## config.mk

```make
export PLATFORM = ihp-sg13g2
export DESIGN_NAME = multicycle_control
export DESIGN_NICKNAME = d
export VERILOG_FILES = /design/src/rtl/multicycle_control.sv
export SDC_FILE = /design/constraint.sdc
export NUM_CORES = 1
export LEC_CHECK = 0
export ABC_CLOCK_PERIOD_IN_PS = 1100
export BUFFER_PORTS_ARGS = -buffer_cell sg13g2_buf_2
export CAP_MARGIN = 30
export CORE_AREA = 24 24 112 106
export DETAILED_ROUTE_END_ITERATION = 7
export DIE_AREA = 0 0 136 130
export PLACE_DENSITY = 0.85
export SLEW_MARGIN = 30
export SYNTH_ARGS = -nofsm -noshare
export SYNTH_HDL_FRONTEND = slang
export SYNTH_SLANG_ARGS = --single-unit
```

## constraint.sdc

```tcl
create_clock -name clk -period 1.1 [get_ports clk]
set_input_delay 0.165 -clock clk [delete_from_list [all_inputs] [get_ports clk]]
set_output_delay 0.165 -clock clk [all_outputs]
set_load 0.03 [all_outputs]
```

## src/rtl/multicycle_control.sv

```systemverilog
// Multi-cycle sequencing controller: steps each instruction through fetch,
// decode, execute, memory and write-back, driving every datapath control.
module multicycle_control #(
  parameter int CNT_W = 16
) (
  input  logic             clk,
  input  logic             reset,
  input  logic [31:0]      instruction,
  input  logic             zero,
  input  logic             mem_ready,
  output logic             ir_write,
  output logic             pc_write,
  output logic [1:0]       pc_src,
  output logic             iord,
  output logic             mem_read,
  output logic             mem_write,
  output logic             write,
  output logic [4:0]       write_sel,
  output logic             ALUsrc,
  output logic             mem_to_reg,
  output logic [3:0]       ALUControl,
  output logic             illegal,
  output logic [CNT_W-1:0] retired
);

  typedef enum logic [2:0] {S_FETCH, S_DECODE, S_EXEC, S_MEM, S_WB} state_t;
  typedef enum logic [2:0] {OP_R, OP_LW, OP_SW, OP_BEQ, OP_ADDI, OP_J, OP_BAD} op_t;

  localparam logic [5:0] OPC_R    = 6'h00;
  localparam logic [5:0] OPC_LW   = 6'h23;
  localparam logic [5:0] OPC_SW   = 6'h2B;
  localparam logic [5:0] OPC_BEQ  = 6'h04;
  localparam logic [5:0] OPC_ADDI = 6'h08;
  localparam logic [5:0] OPC_J    = 6'h02;

  localparam logic [5:0] FN_ADD = 6'h20;
  localparam logic [5:0] FN_SUB = 6'h22;
  localparam logic [5:0] FN_AND = 6'h24;
  localparam logic [5:0] FN_OR  = 6'h25;
  localparam logic [5:0] FN_SLT = 6'h2A;

  localparam logic [3:0] ALU_ADD = 4'b0010;
  localparam logic [3:0] ALU_SUB = 4'b0110;
  localparam logic [3:0] ALU_AND = 4'b0000;
  localparam logic [3:0] ALU_OR  = 4'b0001;
  localparam logic [3:0] ALU_SLT = 4'b0111;

  localparam logic [1:0] PC_SEQ    = 2'd0;
  localparam logic [1:0] PC_BRANCH = 2'd1;
  localparam logic [1:0] PC_JUMP   = 2'd2;

  state_t     state;
  op_t        op_q;
  logic [3:0] alu_q;

  op_t        dec_op;
  logic [3:0] dec_alu;
  logic [5:0] opcode;
  logic [5:0] funct;
  logic       unused_fields;

  assign opcode        = instruction[31:26];
  assign funct         = instruction[5:0];
  assign unused_fields = ^{instruction[25:21], instruction[10:6]};

  // Instruction class and ALU operation, captured once in DECODE so later
  // states do not re-decode.
  // NOTE: every always_comb output gets a default first so no path leaves it
  // unassigned, which would infer a latch.
  always_comb begin
    dec_op  = OP_BAD;
    dec_alu = ALU_ADD;
    case (opcode)
      OPC_R: begin
        case (funct)
          FN_ADD:  begin dec_op = OP_R; dec_alu = ALU_ADD; end
          FN_SUB:  begin dec_op = OP_R; dec_alu = ALU_SUB; end
          FN_AND:  begin dec_op = OP_R; dec_alu = ALU_AND; end
          FN_OR:   begin dec_op = OP_R; dec_alu = ALU_OR;  end
          FN_SLT:  begin dec_op = OP_R; dec_alu = ALU_SLT; end
          default: dec_op = OP_BAD;
        endcase
      end
      OPC_LW:   dec_op = OP_LW;
      OPC_SW:   dec_op = OP_SW;
      OPC_ADDI: dec_op = OP_ADDI;
      OPC_J:    dec_op = OP_J;
      OPC_BEQ:  begin dec_op = OP_BEQ; dec_alu = ALU_SUB; end
      default:  dec_op = OP_BAD;
    endcase
  end

  // NOTE: sequential state uses non-blocking assignments so every register
  // samples the pre-edge values regardless of statement order.
  always_ff @(posedge clk or posedge reset) begin
    if (reset) begin
      state   <= S_FETCH;
      op_q    <= OP_BAD;
      alu_q   <= ALU_AND;
      retired <= '0;
    end else begin
      case (state)
        S_FETCH: begin
          if (mem_ready) state <= S_DECODE;
        end
        S_DECODE: begin
          op_q  <= dec_op;
          alu_q <= dec_alu;
          case (dec_op)
            OP_J: begin
              retired <= retired + CNT_W'(1);
              state   <= S_FETCH;
            end
            OP_BAD:  state <= S_FETCH;
            default: state <= S_EXEC;
          endcase
        end
        S_EXEC: begin
          case (op_q)
            OP_BEQ: begin
              retired <= retired + CNT_W'(1);
              state   <= S_FETCH;
            end
            OP_LW, OP_SW: state <= S_MEM;
            default:      state <= S_WB;
          endcase
        end
        S_MEM: begin
          if (mem_ready) begin
            if (op_q == OP_SW) begin
              retired <= retired + CNT_W'(1);
              state   <= S_FETCH;
            end else begin
              state <= S_WB;
            end
          end
        end
        S_WB: begin
          retired <= retired + CNT_W'(1);
          state   <= S_FETCH;
        end
        default: state <= S_FETCH;
      endcase
    end
  end

  // Controls decode from the registered state and instruction; reset forces
  // them low at once so an in-flight memory request is dropped immediately.
  always_comb begin
    ir_write   = 1'b0;
    pc_write   = 1'b0;
    pc_src     = PC_SEQ;
    iord       = 1'b0;
    mem_read   = 1'b0;
    mem_write  = 1'b0;
    write      = 1'b0;
    write_sel  = 5'd0;
    ALUsrc     = 1'b0;
    mem_to_reg = 1'b0;
    ALUControl = 4'b0000;
    illegal    = 1'b0;
    if (!reset) begin
      case (state)
        S_FETCH: begin
          mem_read = 1'b1;
          if (mem_ready) begin
            ir_write = 1'b1;
            pc_write = 1'b1;
          end
        end
        S_DECODE: begin
          if (dec_op == OP_J) begin
            pc_write = 1'b1;
            pc_src   = PC_JUMP;
          end
          illegal = (dec_op == OP_BAD);
        end
        S_EXEC: begin
          ALUsrc     = (op_q == OP_R) || (op_q == OP_BEQ);
          ALUControl = alu_q;
          if (op_q == OP_BEQ) begin
            pc_src   = PC_BRANCH;
            pc_write = zero;
          end
        end
        S_MEM: begin
          ALUControl = alu_q;
          iord       = 1'b1;
          mem_read   = (op_q == OP_LW);
          mem_write  = (op_q == OP_SW);
        end
        S_WB: begin
          ALUsrc     = (op_q == OP_R);
          ALUControl = alu_q;
          write      = 1'b1;
          mem_to_reg = (op_q == OP_LW);
          write_sel  = (op_q == OP_R) ? instruction[15:11] : instruction[20:16];
        end
        default: ;
      endcase
    end
  end

endmodule

```

# Yosys cells after proc, flatten, opt, wreduce, memory -nomap -nowiden
# Index checks and enable logic that the tools add are counted.
[totals] register_bits=26 input_bits=36 word_cells=85
[op_classes] addsub=1 n_eq_ne=24 muxes=45 reduce_logical=11
[ops] cell="$mux 16" count=4
[ops] cell="$pmux 16 s4" count=1
[ops] cell="$eq 6x6->1 const B" count=7
[ops] cell="$pmux 3 s4" count=2
[ops] cell="$mux 1" count=19
[ops] cell="$pmux 3 s6" count=1
[ops] cell="$add 16x1->16 const B" count=1
[ops] cell="$mux 5" count=3
[ops] cell="$eq 3x2->1 const B" count=4
[ops] cell="$mux 3" count=4
[ops] cell="$pmux 3 s2" count=2
[ops] cell="$ne 2x2->1 const B" count=5
[ops] cell="$eq 3x3->1 const B" count=3
[ops] cell="$mux 4" count=2
[ops] cell="$eq 3x1->1 const B" count=2
[ops] cell="$eq 6x2->1 const B" count=1
[ops] cell="$eq 6x3->1 const B" count=1
[ops] cell="$eq 6x4->1 const B" count=1
[ops] cell="$logic_not 3->1" count=2
[ops] cell="$logic_not 6->1" count=1
[ops] cell="$mux 2" count=3
[ops] cell="$reduce_and 5->1" count=1
[ops] cell="$reduce_or 5->1" count=1
[ops] cell="$pmux 1 s2" count=2
[ops] cell="other kinds (7)" count=8

# Longest topological paths before layout
# Gate-level depths: netlist of run 1.
[logic_depth] word_depth=8 mapped_depth=8 depth_no_buf=5

# Worst setup path after synthesis of run 1
# OpenSTA, ideal clock, no wires.
[synth_timing] path_kind="register to output" from="register state[2]" to="output port pc_write" arrival_time_ps=1163 slack_ps=-228 stages_incl_launch_ff=6 path_buffers=1 cell_sequence="dfrbpq_1 > buf_8 > inv_2 > nand2_1 > nor4_1 > a21o_1"
[synth_between] elab_chain_cells=3
[synth_lines] item="from (decl)" line_no="52" rtl="state_t state;"
[synth_lines] item="from (signal assigned)" line_no="97" rtl="state <= S_FETCH;"
[synth_lines] item="from (signal assigned)" line_no="104" rtl="if (mem_ready) state <= S_DECODE;"
[synth_lines] item="from (signal assigned)" line_no="112" rtl="state <= S_FETCH;"
[synth_lines] item="$eq 3x2->1, or another cell as far along" line_no="163" rtl="case (state)"
[synth_lines] item="$pmux 1 s3 *" line_no="163"
[synth_lines] item="$mux 1 *" line_no="162" rtl="if (!reset) begin"
[synth_lines] item="to (decl)" line_no="12" rtl="output logic pc_write,"
# Mark *: on every way between the ends. The rest lies on a longest branch, timed or not.

# Worst setup path after layout of run 1
[layout_timing] from="register op_q[1]" to="output port write_sel[0]"
[layout_between] elab_chain_cells=4
[layout_lines] item="from (decl)" line_no="53" rtl="op_t op_q;"
[layout_lines] item="from (signal assigned)" line_no="107" rtl="op_q <= dec_op;"
[layout_lines] item="$logic_not 3->1" line_no="197" rtl="write_sel = (op_q == OP_R) ? instruction[15:11] : instruction[20:16];"
[layout_lines] item="$mux 5" line_no="197"
[layout_lines] item="$mux 5" line_no="163"
[layout_lines] item="$mux 5" line_no="162"
[layout_lines] item="to (decl)" line_no="18" rtl="output logic [4:0] write_sel,"
# No other way between the ends.

==> results of run 1 <==
## worst reg2reg max path: stages, from the launching register on
cell and delay (ns):
dfrbpq_2 0.21, buf_8 0.08, buf_8 0.06, nor2b_2 0.16
buf_1 0.10, buf_1 0.06, buf_1 0.07, buf_1 0.07
buf_1 0.07, buf_2 0.08, a21oi_1 0.04, a221oi_1 0.18
## layout make-up
class | count | area [um2]
inverters | 17 | 102
clock inverters | 3 | 16.3
fillers | 280 | 2020
flip-flops and latches | 25 | 1240
multi-input cells | 151 | 1860
repair buffers | 146 | 1650
tie cells | 1 | 7.26
clock buffers | 5 | 72.6
## stage by stage
stage	std cells	TNS, ns	worst slack (ns)	cell area (um2)
4_1_cts	335	-1.53	-0.105	4600
3_3_place_gp	301	-0.443	-0.0648	3900
5_1_grt	348	-7.60	-0.317	4950
6_report	348	-5.19	-0.245	4950
3_5_place_dp	301	-0.819	-0.0851	3900
2_1_floorplan	204	-0.0125	-0.0125	3100
## synth_stat cells (4+ instances only)
cell type	number
a21oi_1	14
and2_1	6
buf_4	4
dfrbpq_1	25
inv_1	15
nand2_1	19
nand2b_1	6
nand3_1	10
nand4_1	5
nor2_1	12
nor2b_1	5
nor3_1	12
nor4_1	11
nor4_2	4
o21ai_1	7
xnor2_1	7
xor2_1	11
## power by group through the flow
stage / Clock, mW / Sequential [mW] / Combinational [mW]
6_report: 0.389 / 1.48 / 0.897
5_1_grt: 0.419 / 1.49 / 0.956
4_1_cts: 0.377 / 1.48 / 0.783
3_5_place_dp: 0 / 1.49 / 0.692
3_3_place_gp: 0 / 1.48 / 0.669
2_1_floorplan: 0 / 1.61 / 0.283
## routing by layer
metal / track usage, % / routed length [um]
Metal5: 0 / 0
Metal4: 0.126 / 1110
Metal3: 9.36 / 3850
Metal2: 19.6 / 5430
## layout by cell type, fill, tap and decap left out, types with 9 or more instances in the layout
cell type / n
nand3_1: 10
buf_1: 61
dfrbpq_2: 9
buf_2: 55
nand2_1: 12
buf_8: 27
xor2_1: 11
nor4_2: 13
inv_1: 17
dfrbpq_1: 16
nor3_2: 11
## path summary, 6_finish.rpt
kind,startpoint,to,slack (ns),depth (start not counted)
max in group asynchronous,reset,retired[5],0.42,3
max,op_q[1],write_sel[0],-0.24,7
min reg2reg,retired[15],retired[15],0.28,1
max reg2reg,op_q[1],state[2],-0.23,11
min,instruction[0],alu_q[0],0.24,4
min in group asynchronous,reset,state[0],0.35,2
## state kept, by name (all words and copies together) (netlist names)
register / cells
alu_q: 3
state: 3
retired: 16
op_q: 3
## cell families (layout without fill, tap and decap cells)
group / Yosys count / after routing
flip-flops: 25 / 25
buffers and inverters: 27 / 171
other: 1 / 1
multiplexers: 3 / 3
AND/OR/NAND/NOR: 101 / 101
AO/OA/AOI/OAI: 29 / 29
XOR/XNOR: 18 / 18
## what timing repair did
item / CTS / global route
gates resized for setup: 68 / 37
setup endpoints to repair: 33 / 42
setup buffers: 26 / 16
pin swaps: 26 / 33
==> impl_metrics.yaml, run 1 <==
critical_path:
  cp-end-kind: "primary output"
  crit_type: "flop to primary output"
  crit_top_cell: "buf_8"
  crit_chain: "buf_8 > buf_8 > nor2b_2 > buf_2 > nand3_1 > a21oi_2 > buf_8"
  slowest_stage: "dfrbpq_2"
  crit_arrival_ns: 1.18
  slowest_delay_ns: 0.21
  crit_family: "buffers and inverters"
  cp_max_fo: 6
  critPathBufInv: 4
  start_kind: "flop"
  crit_required_ns: 0.94
run_status:
  violations: "setup timing"
  status: "complete, but fails checks"
die:
  die_w_um: 136
  io_pins: 72
  dieArea_mm2: 0.0177
  taps: 0
  die_y_um: 130
  core-area_mm2: 0.00697
  start_util_pct: 44.0
  core.rowCount: 21
cts:
  htreeDepth: 2
  cts_tree: "built"
  max-clock-path-buffers: 2
  cts.sinks: 25
  root_buffer: "buf_4"
  clkTransAtPathRegs_ns: 0.06
  cts_buffers: 5
  insertion_delay_ns: 0.20
  cts-hold-fix-buffers: 0
power:
  p_sw_uw: 798
  sw_frac_of_total_pct: 28.9
  internal-power_mw: 1.97
  ir_drop_mv: 7.00
  finalPower_mw: 2.77
  power.share.combinational_pct: 32.4
  p_per_area_mw_per_mm2: 559
  clock_power_share_pct: 14.0
  cellLeakagePower_nw: 180
  seqPwrFrac_pct: 53.5
drt:
  dr.pass1.iters: 4
  route.vias.total: 2193
  vias_per_cell: 6.30
  wire_per_inst_um: 29.8
  drc: 0
  wl_mm: 10.4
  postRouteAntennaNets: 0
  drtIter0Drc: 183
cells_and_area:
  area_growth_pct: 61.3
  drive_gt1_share_pct: 44.5
  diodes: 0
  final_util_pct: 71.0
  final_nets: 383
grt:
  first_global_vias: 2023
  grt_pass1_wl_mm: 14.2
  grt_max_degree: 9
  track_usage_pct: 7.04
  gr-total-overflow: 0
  antenna_found_initial: 0
sta:
  holdWs_ns: 0.240
  setup_slack_ns: -0.245
  finalHoldViolations: 0
  worst_pin_slew_ns: 0.249
  fin_worst_skew_ns: 0.0109
  period_share_pct: 122
  rsz0062_at_grt: "true"
  max-slew-margin-rel_pct: 90.1
  max_freq_ghz: 0.744
  setup_viol: 36
  period_minus_slack_ns: 1.34
  final_max_slew_viol_count: 0
  drv_fanout: 0
synth:
  synth-seq-cells: 25
  syn_area_mm2: 0.00307
  synth-simple-area-share_pct: 31.9
  muxShareOfSynthArea_pct: 1.77
  ys.flop_type: "dfrbpq_1"
  syn_avg_cell_area_um2: 15.0
  yosysWarnings: 1
  synthXorXnorAreaFrac_pct: 8.52
  seq_area_frac_synth_pct: 39.9
  yosys.area.top_type: "dfrbpq_1"
  syn_inst: 204
  synth_fp_nets: 240
  ys_types: 32
  synth_comb_area_leader: "simple AND/OR/NAND/NOR gates"
  yosysTopAreaCellShare_pct: 39.9
  synthTopCellsByArea: "dfrbpq_1 (40%), xor2_1 (5.2%), nand2_1 (4.5%)"
  synth-compound-area-share_pct: 9.58
place:
  gp_congestion: 0.517
  hpwlAfterDp_mm: 6.04
  io_buffers: 60
min_path:
  holdCritPathClass: "input pin to flop"
job:
  maxCapViolCount: 0
Note: power is estimated with default switching activity, not from simulation.
==> inputs of run 2 (changes only) <==
- MAX_ROUTING_LAYER: default -> Metal4
==> run 2 against run 1 <==
  * The run still ends with setup timing unresolved
  * Die area unchanged
  * Clock power barely moved
  * Routed wire length up 0.13%
  * Highest routed layer unchanged
  * Via count shrank 2.6%
  * First-iteration DRC count increased by 52%
  * Hold slack worse by 0.0036 ns
  * Register-to-register slack gained 0.03 ns
  * Sequential share of layout area about the same
==> impl_metrics.yaml, run 2 (synthesis gave the netlist of run 1 again) <==
die:
  start_util_pct: 44.0
  taps: 0
  io_pins: 72
  dieArea_mm2: 0.0177
  core-area_mm2: 0.00697
  die_y_um: 130
  die_w_um: 136
  core.rowCount: 21
drt:
  drc: 0
  wire_per_inst_um: 30.0
  wl_metal4_um: 844
  drtIter0Drc: 278
  postRouteAntennaNets: 0
  route.vias.total: 2135
  maxUsedRoutingLayer: "Metal4"
  wl_mm: 10.4
  vias_per_cell: 6.15
  metal2_length_mm: 5.75
  dr.pass1.iters: 4
  wl_metal3_mm: 3.80
grt:
  antenna_found_initial: 0
  first_global_vias: 2017
  grt_pass1_wl_mm: 14.3
  track_usage_pct: 9.72
  grt_max_degree: 9
  gr-total-overflow: 0
cells_and_area:
  diodes: 0
  area_growth_pct: 61.1
  regMostFlops: "retired"
  final_common_cell: "buf_1"
  final_nets: 382
  layout_common_cells: "buf_1 (60), buf_2 (55), buf_8 (27)"
  stdcell_area_mm2: 0.00494
  final_util_pct: 70.9
  drive_gt1_share_pct: 44.7
  largest_reg_flops: 16
min_path:
  min_to: "alu_q[0]"
  holdCritStartpoint: "instruction[0]"
  holdPathStages: 4
  holdCritPathClass: "input pin to flop"
critical_path:
  r2r_end: "state[2]"
  r2r_cells: 11
  crit_required_ns: 0.94
  start_kind: "flop"
  cp_max_fo: 3
  r2r-start: "op_q[1]"
  reg2reg_slack_ns: -0.20
  crit_type: "flop to primary output"
  cp-end-kind: "primary output"
  crit_arrival_ns: 1.20
power:
  finalPower_mw: 2.77
  p_per_area_mw_per_mm2: 560
  ir_drop_mv: 6.62
  cellLeakagePower_nw: 180
sta:
  period_share_pct: 124
  drv_fanout: 0
  finalHoldViolations: 0
  setup_slack_ns: -0.262
  rsz0062_at_grt: "true"
  setup_viol: 37
  max_freq_ghz: 0.734
  setup_tns_ns: -5.30
  worst_pin_slew_ns: 0.257
  final_max_slew_viol_count: 0
  fin_worst_skew_ns: 0.0130
  period_minus_slack_ns: 1.36
  max-slew-margin-rel_pct: 89.7
cts:
  htreeDepth: 2
  max-clock-path-buffers: 2
  cts_buffers: 5
  insertion_delay_ns: 0.20
  clkTransAtPathRegs_ns: 0.06
  cts.sinks: 25
  cts-hold-fix-buffers: 0
  cts_tree: "built"
  root_buffer: "buf_4"
job:
  maxCapViolCount: 0
run_status:
  status: "complete, but fails checks"
  violations: "setup timing"
place:
  placed_area_mm2: 0.00390
  dpl_worst_slack_ns: -0.0851
  hpwlAfterDp_mm: 6.04
  gp_congestion: 0.640
  io_buffers: 60
-- run 2: changes by cell type in the layout (fill, tap and decap cells not counted), sizes merged --
cell / before / now
buf: 151 / 150
-- run 2: through the flow --
step                      hold WS, ns  instances
after global routing            0.233        347
after global placement          0.266        301
after CTS                       0.175        335
final                           0.236        347
after floorplan                 0.282        204
after detailed placement        0.270        301
-- run 2: routing by layer --
layer / up-vias / track usage, %
Metal1: 1007 / -
Metal2: 1004 / 19.8
Metal3: 124 / 9.32
Metal4: 0 / 0.101
Metal5: - / -
-- run 2: final cells by class --
cell class              count  area (um2)
clock buffers               5        72.6
inverters                  17         102
fillers                   284        2030
clock inverters             3        16.3
repair buffers            145        1650
multi-input cells         151        1860
tie cells                   1        7.26
flip-flops and latches     25        1240
-- run 2: what timing repair did --
action,4_1_cts,5_1_grt
setup buffers,26,15
endpoints found under the setup margin,33,42
pin swaps,26,34
resized for setup,68,37
-- run 2: report_power, final --
group	total, mW	internal (mW)	switching, mW
combinational	0.896	0.383	0.513
sequential	1.48	1.41	0.0721
clock	0.389	0.177	0.212
total	2.77	1.97	0.797
-- run 2: worst max path at each step --
stage | startpoint | to | slack [ns] | cells past startpoint
after detailed placement | instruction[27] | pc_write | -0.09 | 7
final | state[1] | ALUsrc | -0.26 | 7
after global placement | instruction[27] | pc_write | -0.06 | 7
after global routing | state[1] | ALUsrc | -0.33 | 7
after floorplan | state[2] | pc_write | -0.01 | 5
after CTS | state[1] | write_sel[1] | -0.11 | 7
-- run 2: critical path: stages, from the launching register on --
cell and delay, ns:
dfrbpq_2 0.20, buf_2 0.10, inv_1 0.07, buf_1 0.11, nor2_1 0.15, a22oi_1 0.12
nor4_2 0.11, buf_2 0.15
==> inputs of run 3 (changes only) <==
- BUFFER_PORTS_ARGS: -buffer_cell sg13g2_buf_2 -> default
- CORE_AREA: 24 24 112 106 -> 24 24 103 98
- DIE_AREA: 0 0 136 130 -> 0 0 127 122
- DONT_BUFFER_PORTS: default -> 1
==> run 3 against run 2 <==
  * The run still ends with setup timing unresolved
  * Final cell count decreased by 14%
  * Sequential share of layout area increased by 3.8 points
  * Hold slack got worse by 0.17 ns
  * Design area decreased by 13%
  * Routed wire length decreased by 12%
  * Clock power about the same
  * Sequential power about the same
  * Via count decreased by 9.7%
  * Non-clock buffer count decreased by 50
  * Largest cell class unchanged
==> impl_metrics.yaml, run 3 (synthesis gave the netlist of run 1 again) <==
die:
  io_pins: 72
  taps: 0
  core.rowCount: 18
  core-area_mm2: 0.00536
  start_util_pct: 57.3
  die_w_um: 127
  die_y_um: 122
  dieArea_mm2: 0.0155
critical_path:
  r2r_cells: 7
  crit_type: "flop to primary output"
  crit_arrival_ns: 1.12
  startpoint: "state[2]"
  cp-end-kind: "primary output"
  r2r-start: "state[2]"
  reg2reg_slack_ns: -0.15
  cp_max_fo: 2
  start_kind: "flop"
  crit_required_ns: 0.94
  r2r_end: "retired[11]"
power:
  ir_drop_mv: 17.2
  cellLeakagePower_nw: 106
  p_per_area_mw_per_mm2: 606
  finalPower_mw: 2.60
place:
  placed_area_mm2: 0.00349
  gp_congestion: 0.647
  io_buffers: 0
  hpwlAfterDp_mm: 5.58
run_status:
  status: "complete, but fails checks"
  violations: "setup timing"
cells_and_area:
  area_growth_pct: 39.9
  diodes: 0
  final_common_cell: "buf_1"
  seqCellArea_mm2: 0.00124
  final_nets: 332
  largest_reg_flops: 16
  drive_gt1_share_pct: 35.7
  regMostFlops: "retired"
  layout_common_cells: "buf_1 (58), buf_8 (17), dfrbpq_1 (16)"
  n_fill_cell: 191
  stdcell_area_mm2: 0.00429
  multiInputGateArea_mm2: 0.00182
cts:
  root_buffer: "buf_4"
  clkTransAtPathRegs_ns: 0.06
  insertion_delay_ns: 0.20
  cts.sinks: 25
  htreeDepth: 2
  cts_buffers: 5
  max-clock-path-buffers: 2
  cts-hold-fix-buffers: 0
  cts_tree: "built"
sta:
  setup_slack_ns: -0.183
  finalHoldViolations: 0
  drv_fanout: 0
  worst_pin_slew_ns: 0.224
  setup_viol: 36
  period_minus_slack_ns: 1.28
  max-slew-margin-rel_pct: 91.1
  rsz0062_at_grt: "true"
  period_share_pct: 117
  max_freq_ghz: 0.779
  final_max_slew_viol_count: 0
  fin_worst_skew_ns: 0.0121
grt:
  grt_max_degree: 9
  antenna_found_initial: 0
  first_global_vias: 1752
  gr-total-overflow: 0
  track_usage_pct: 9.56
  grt_pass1_wl_mm: 11.6
drt:
  drtIter0Drc: 241
  wl_mm: 9.17
  route.vias.total: 1928
  wire_per_inst_um: 30.9
  drc: 0
  postRouteAntennaNets: 0
  vias_per_cell: 6.49
  dr.pass1.iters: 4
min_path:
  holdCritStartpoint: "mem_ready"
  min_to: "state[0]"
  holdCritPathClass: "input pin to flop"
  holdPathStages: 2
job:
  maxCapViolCount: 0
[run 3: report_power, final]
group          internal [mW]  switching [mW]  total (mW)
Combinational          0.260           0.471       0.732
Sequential              1.41          0.0721        1.48
Clock                  0.177           0.211       0.387
[run 3: what timing repair did]
item	4_1_cts	5_1_grt
resized for setup	56	37
setup buffers	12	21
endpoints found under the setup margin	29	42
pin swaps	14	28
hold endpoints to repair	0	0
[run 3: layer usage]
layer   GRT usage (%)  part of all wire (%)  wire length (um)
Metal5              -                     0                 0
Metal4              0                   9.3               853
Metal3           10.5                    42              3900
Metal2           17.9                    48              4420
[run 3: area by class of cell]
cell class	instances	area share [%]
tie cells	1	0.169
clock buffers	5	1.69
flip-flops and latches	25	28.9
inverters	17	2.45
multi-input cells	151	42.4
clock inverters	3	0.380
repair buffers	95	24.0
[run 3: critical path, stage by stage (launching register included)]
cell	delay [ns]
dfrbpq_2	0.21
xor2_1	0.18
buf_1	0.12
a22oi_1	0.10
nor4_2	0.19
buf_8	0.12
[run 3: how the worst max path moves through the flow]
| stage | endpoint | slack, ns |
|---|---|---|
| 2_1_floorplan | pc_write | -0.01 |
| 3_3_place_gp | retired[11] | 0.007 |
| 5_1_grt | write_sel[0] | -0.26 |
| 4_1_cts | mem_write | -0.11 |
| 6_report | ALUsrc | -0.18 |
| 3_5_place_dp | retired[7] | -0.04 |
[run 3: metrics by stage]
step / instances / hold WS (ns) / TNS [ns] / worst slack, ns / utilization [%]
final: 297 / 0.0655 / -3.78 / -0.183 / 80.1
after global routing: 297 / 0.0563 / -6.09 / -0.255 / 80.1
after CTS: 276 / 0.0806 / -1.51 / -0.106 / 73.2
after detailed placement: 256 / 0.293 / -0.131 / -0.0368 / 65.2
after global placement: 256 / 0.289 / 0 / 0.00691 / 65.2
after floorplan: 204 / 0.282 / -0.0125 / -0.0125 / -
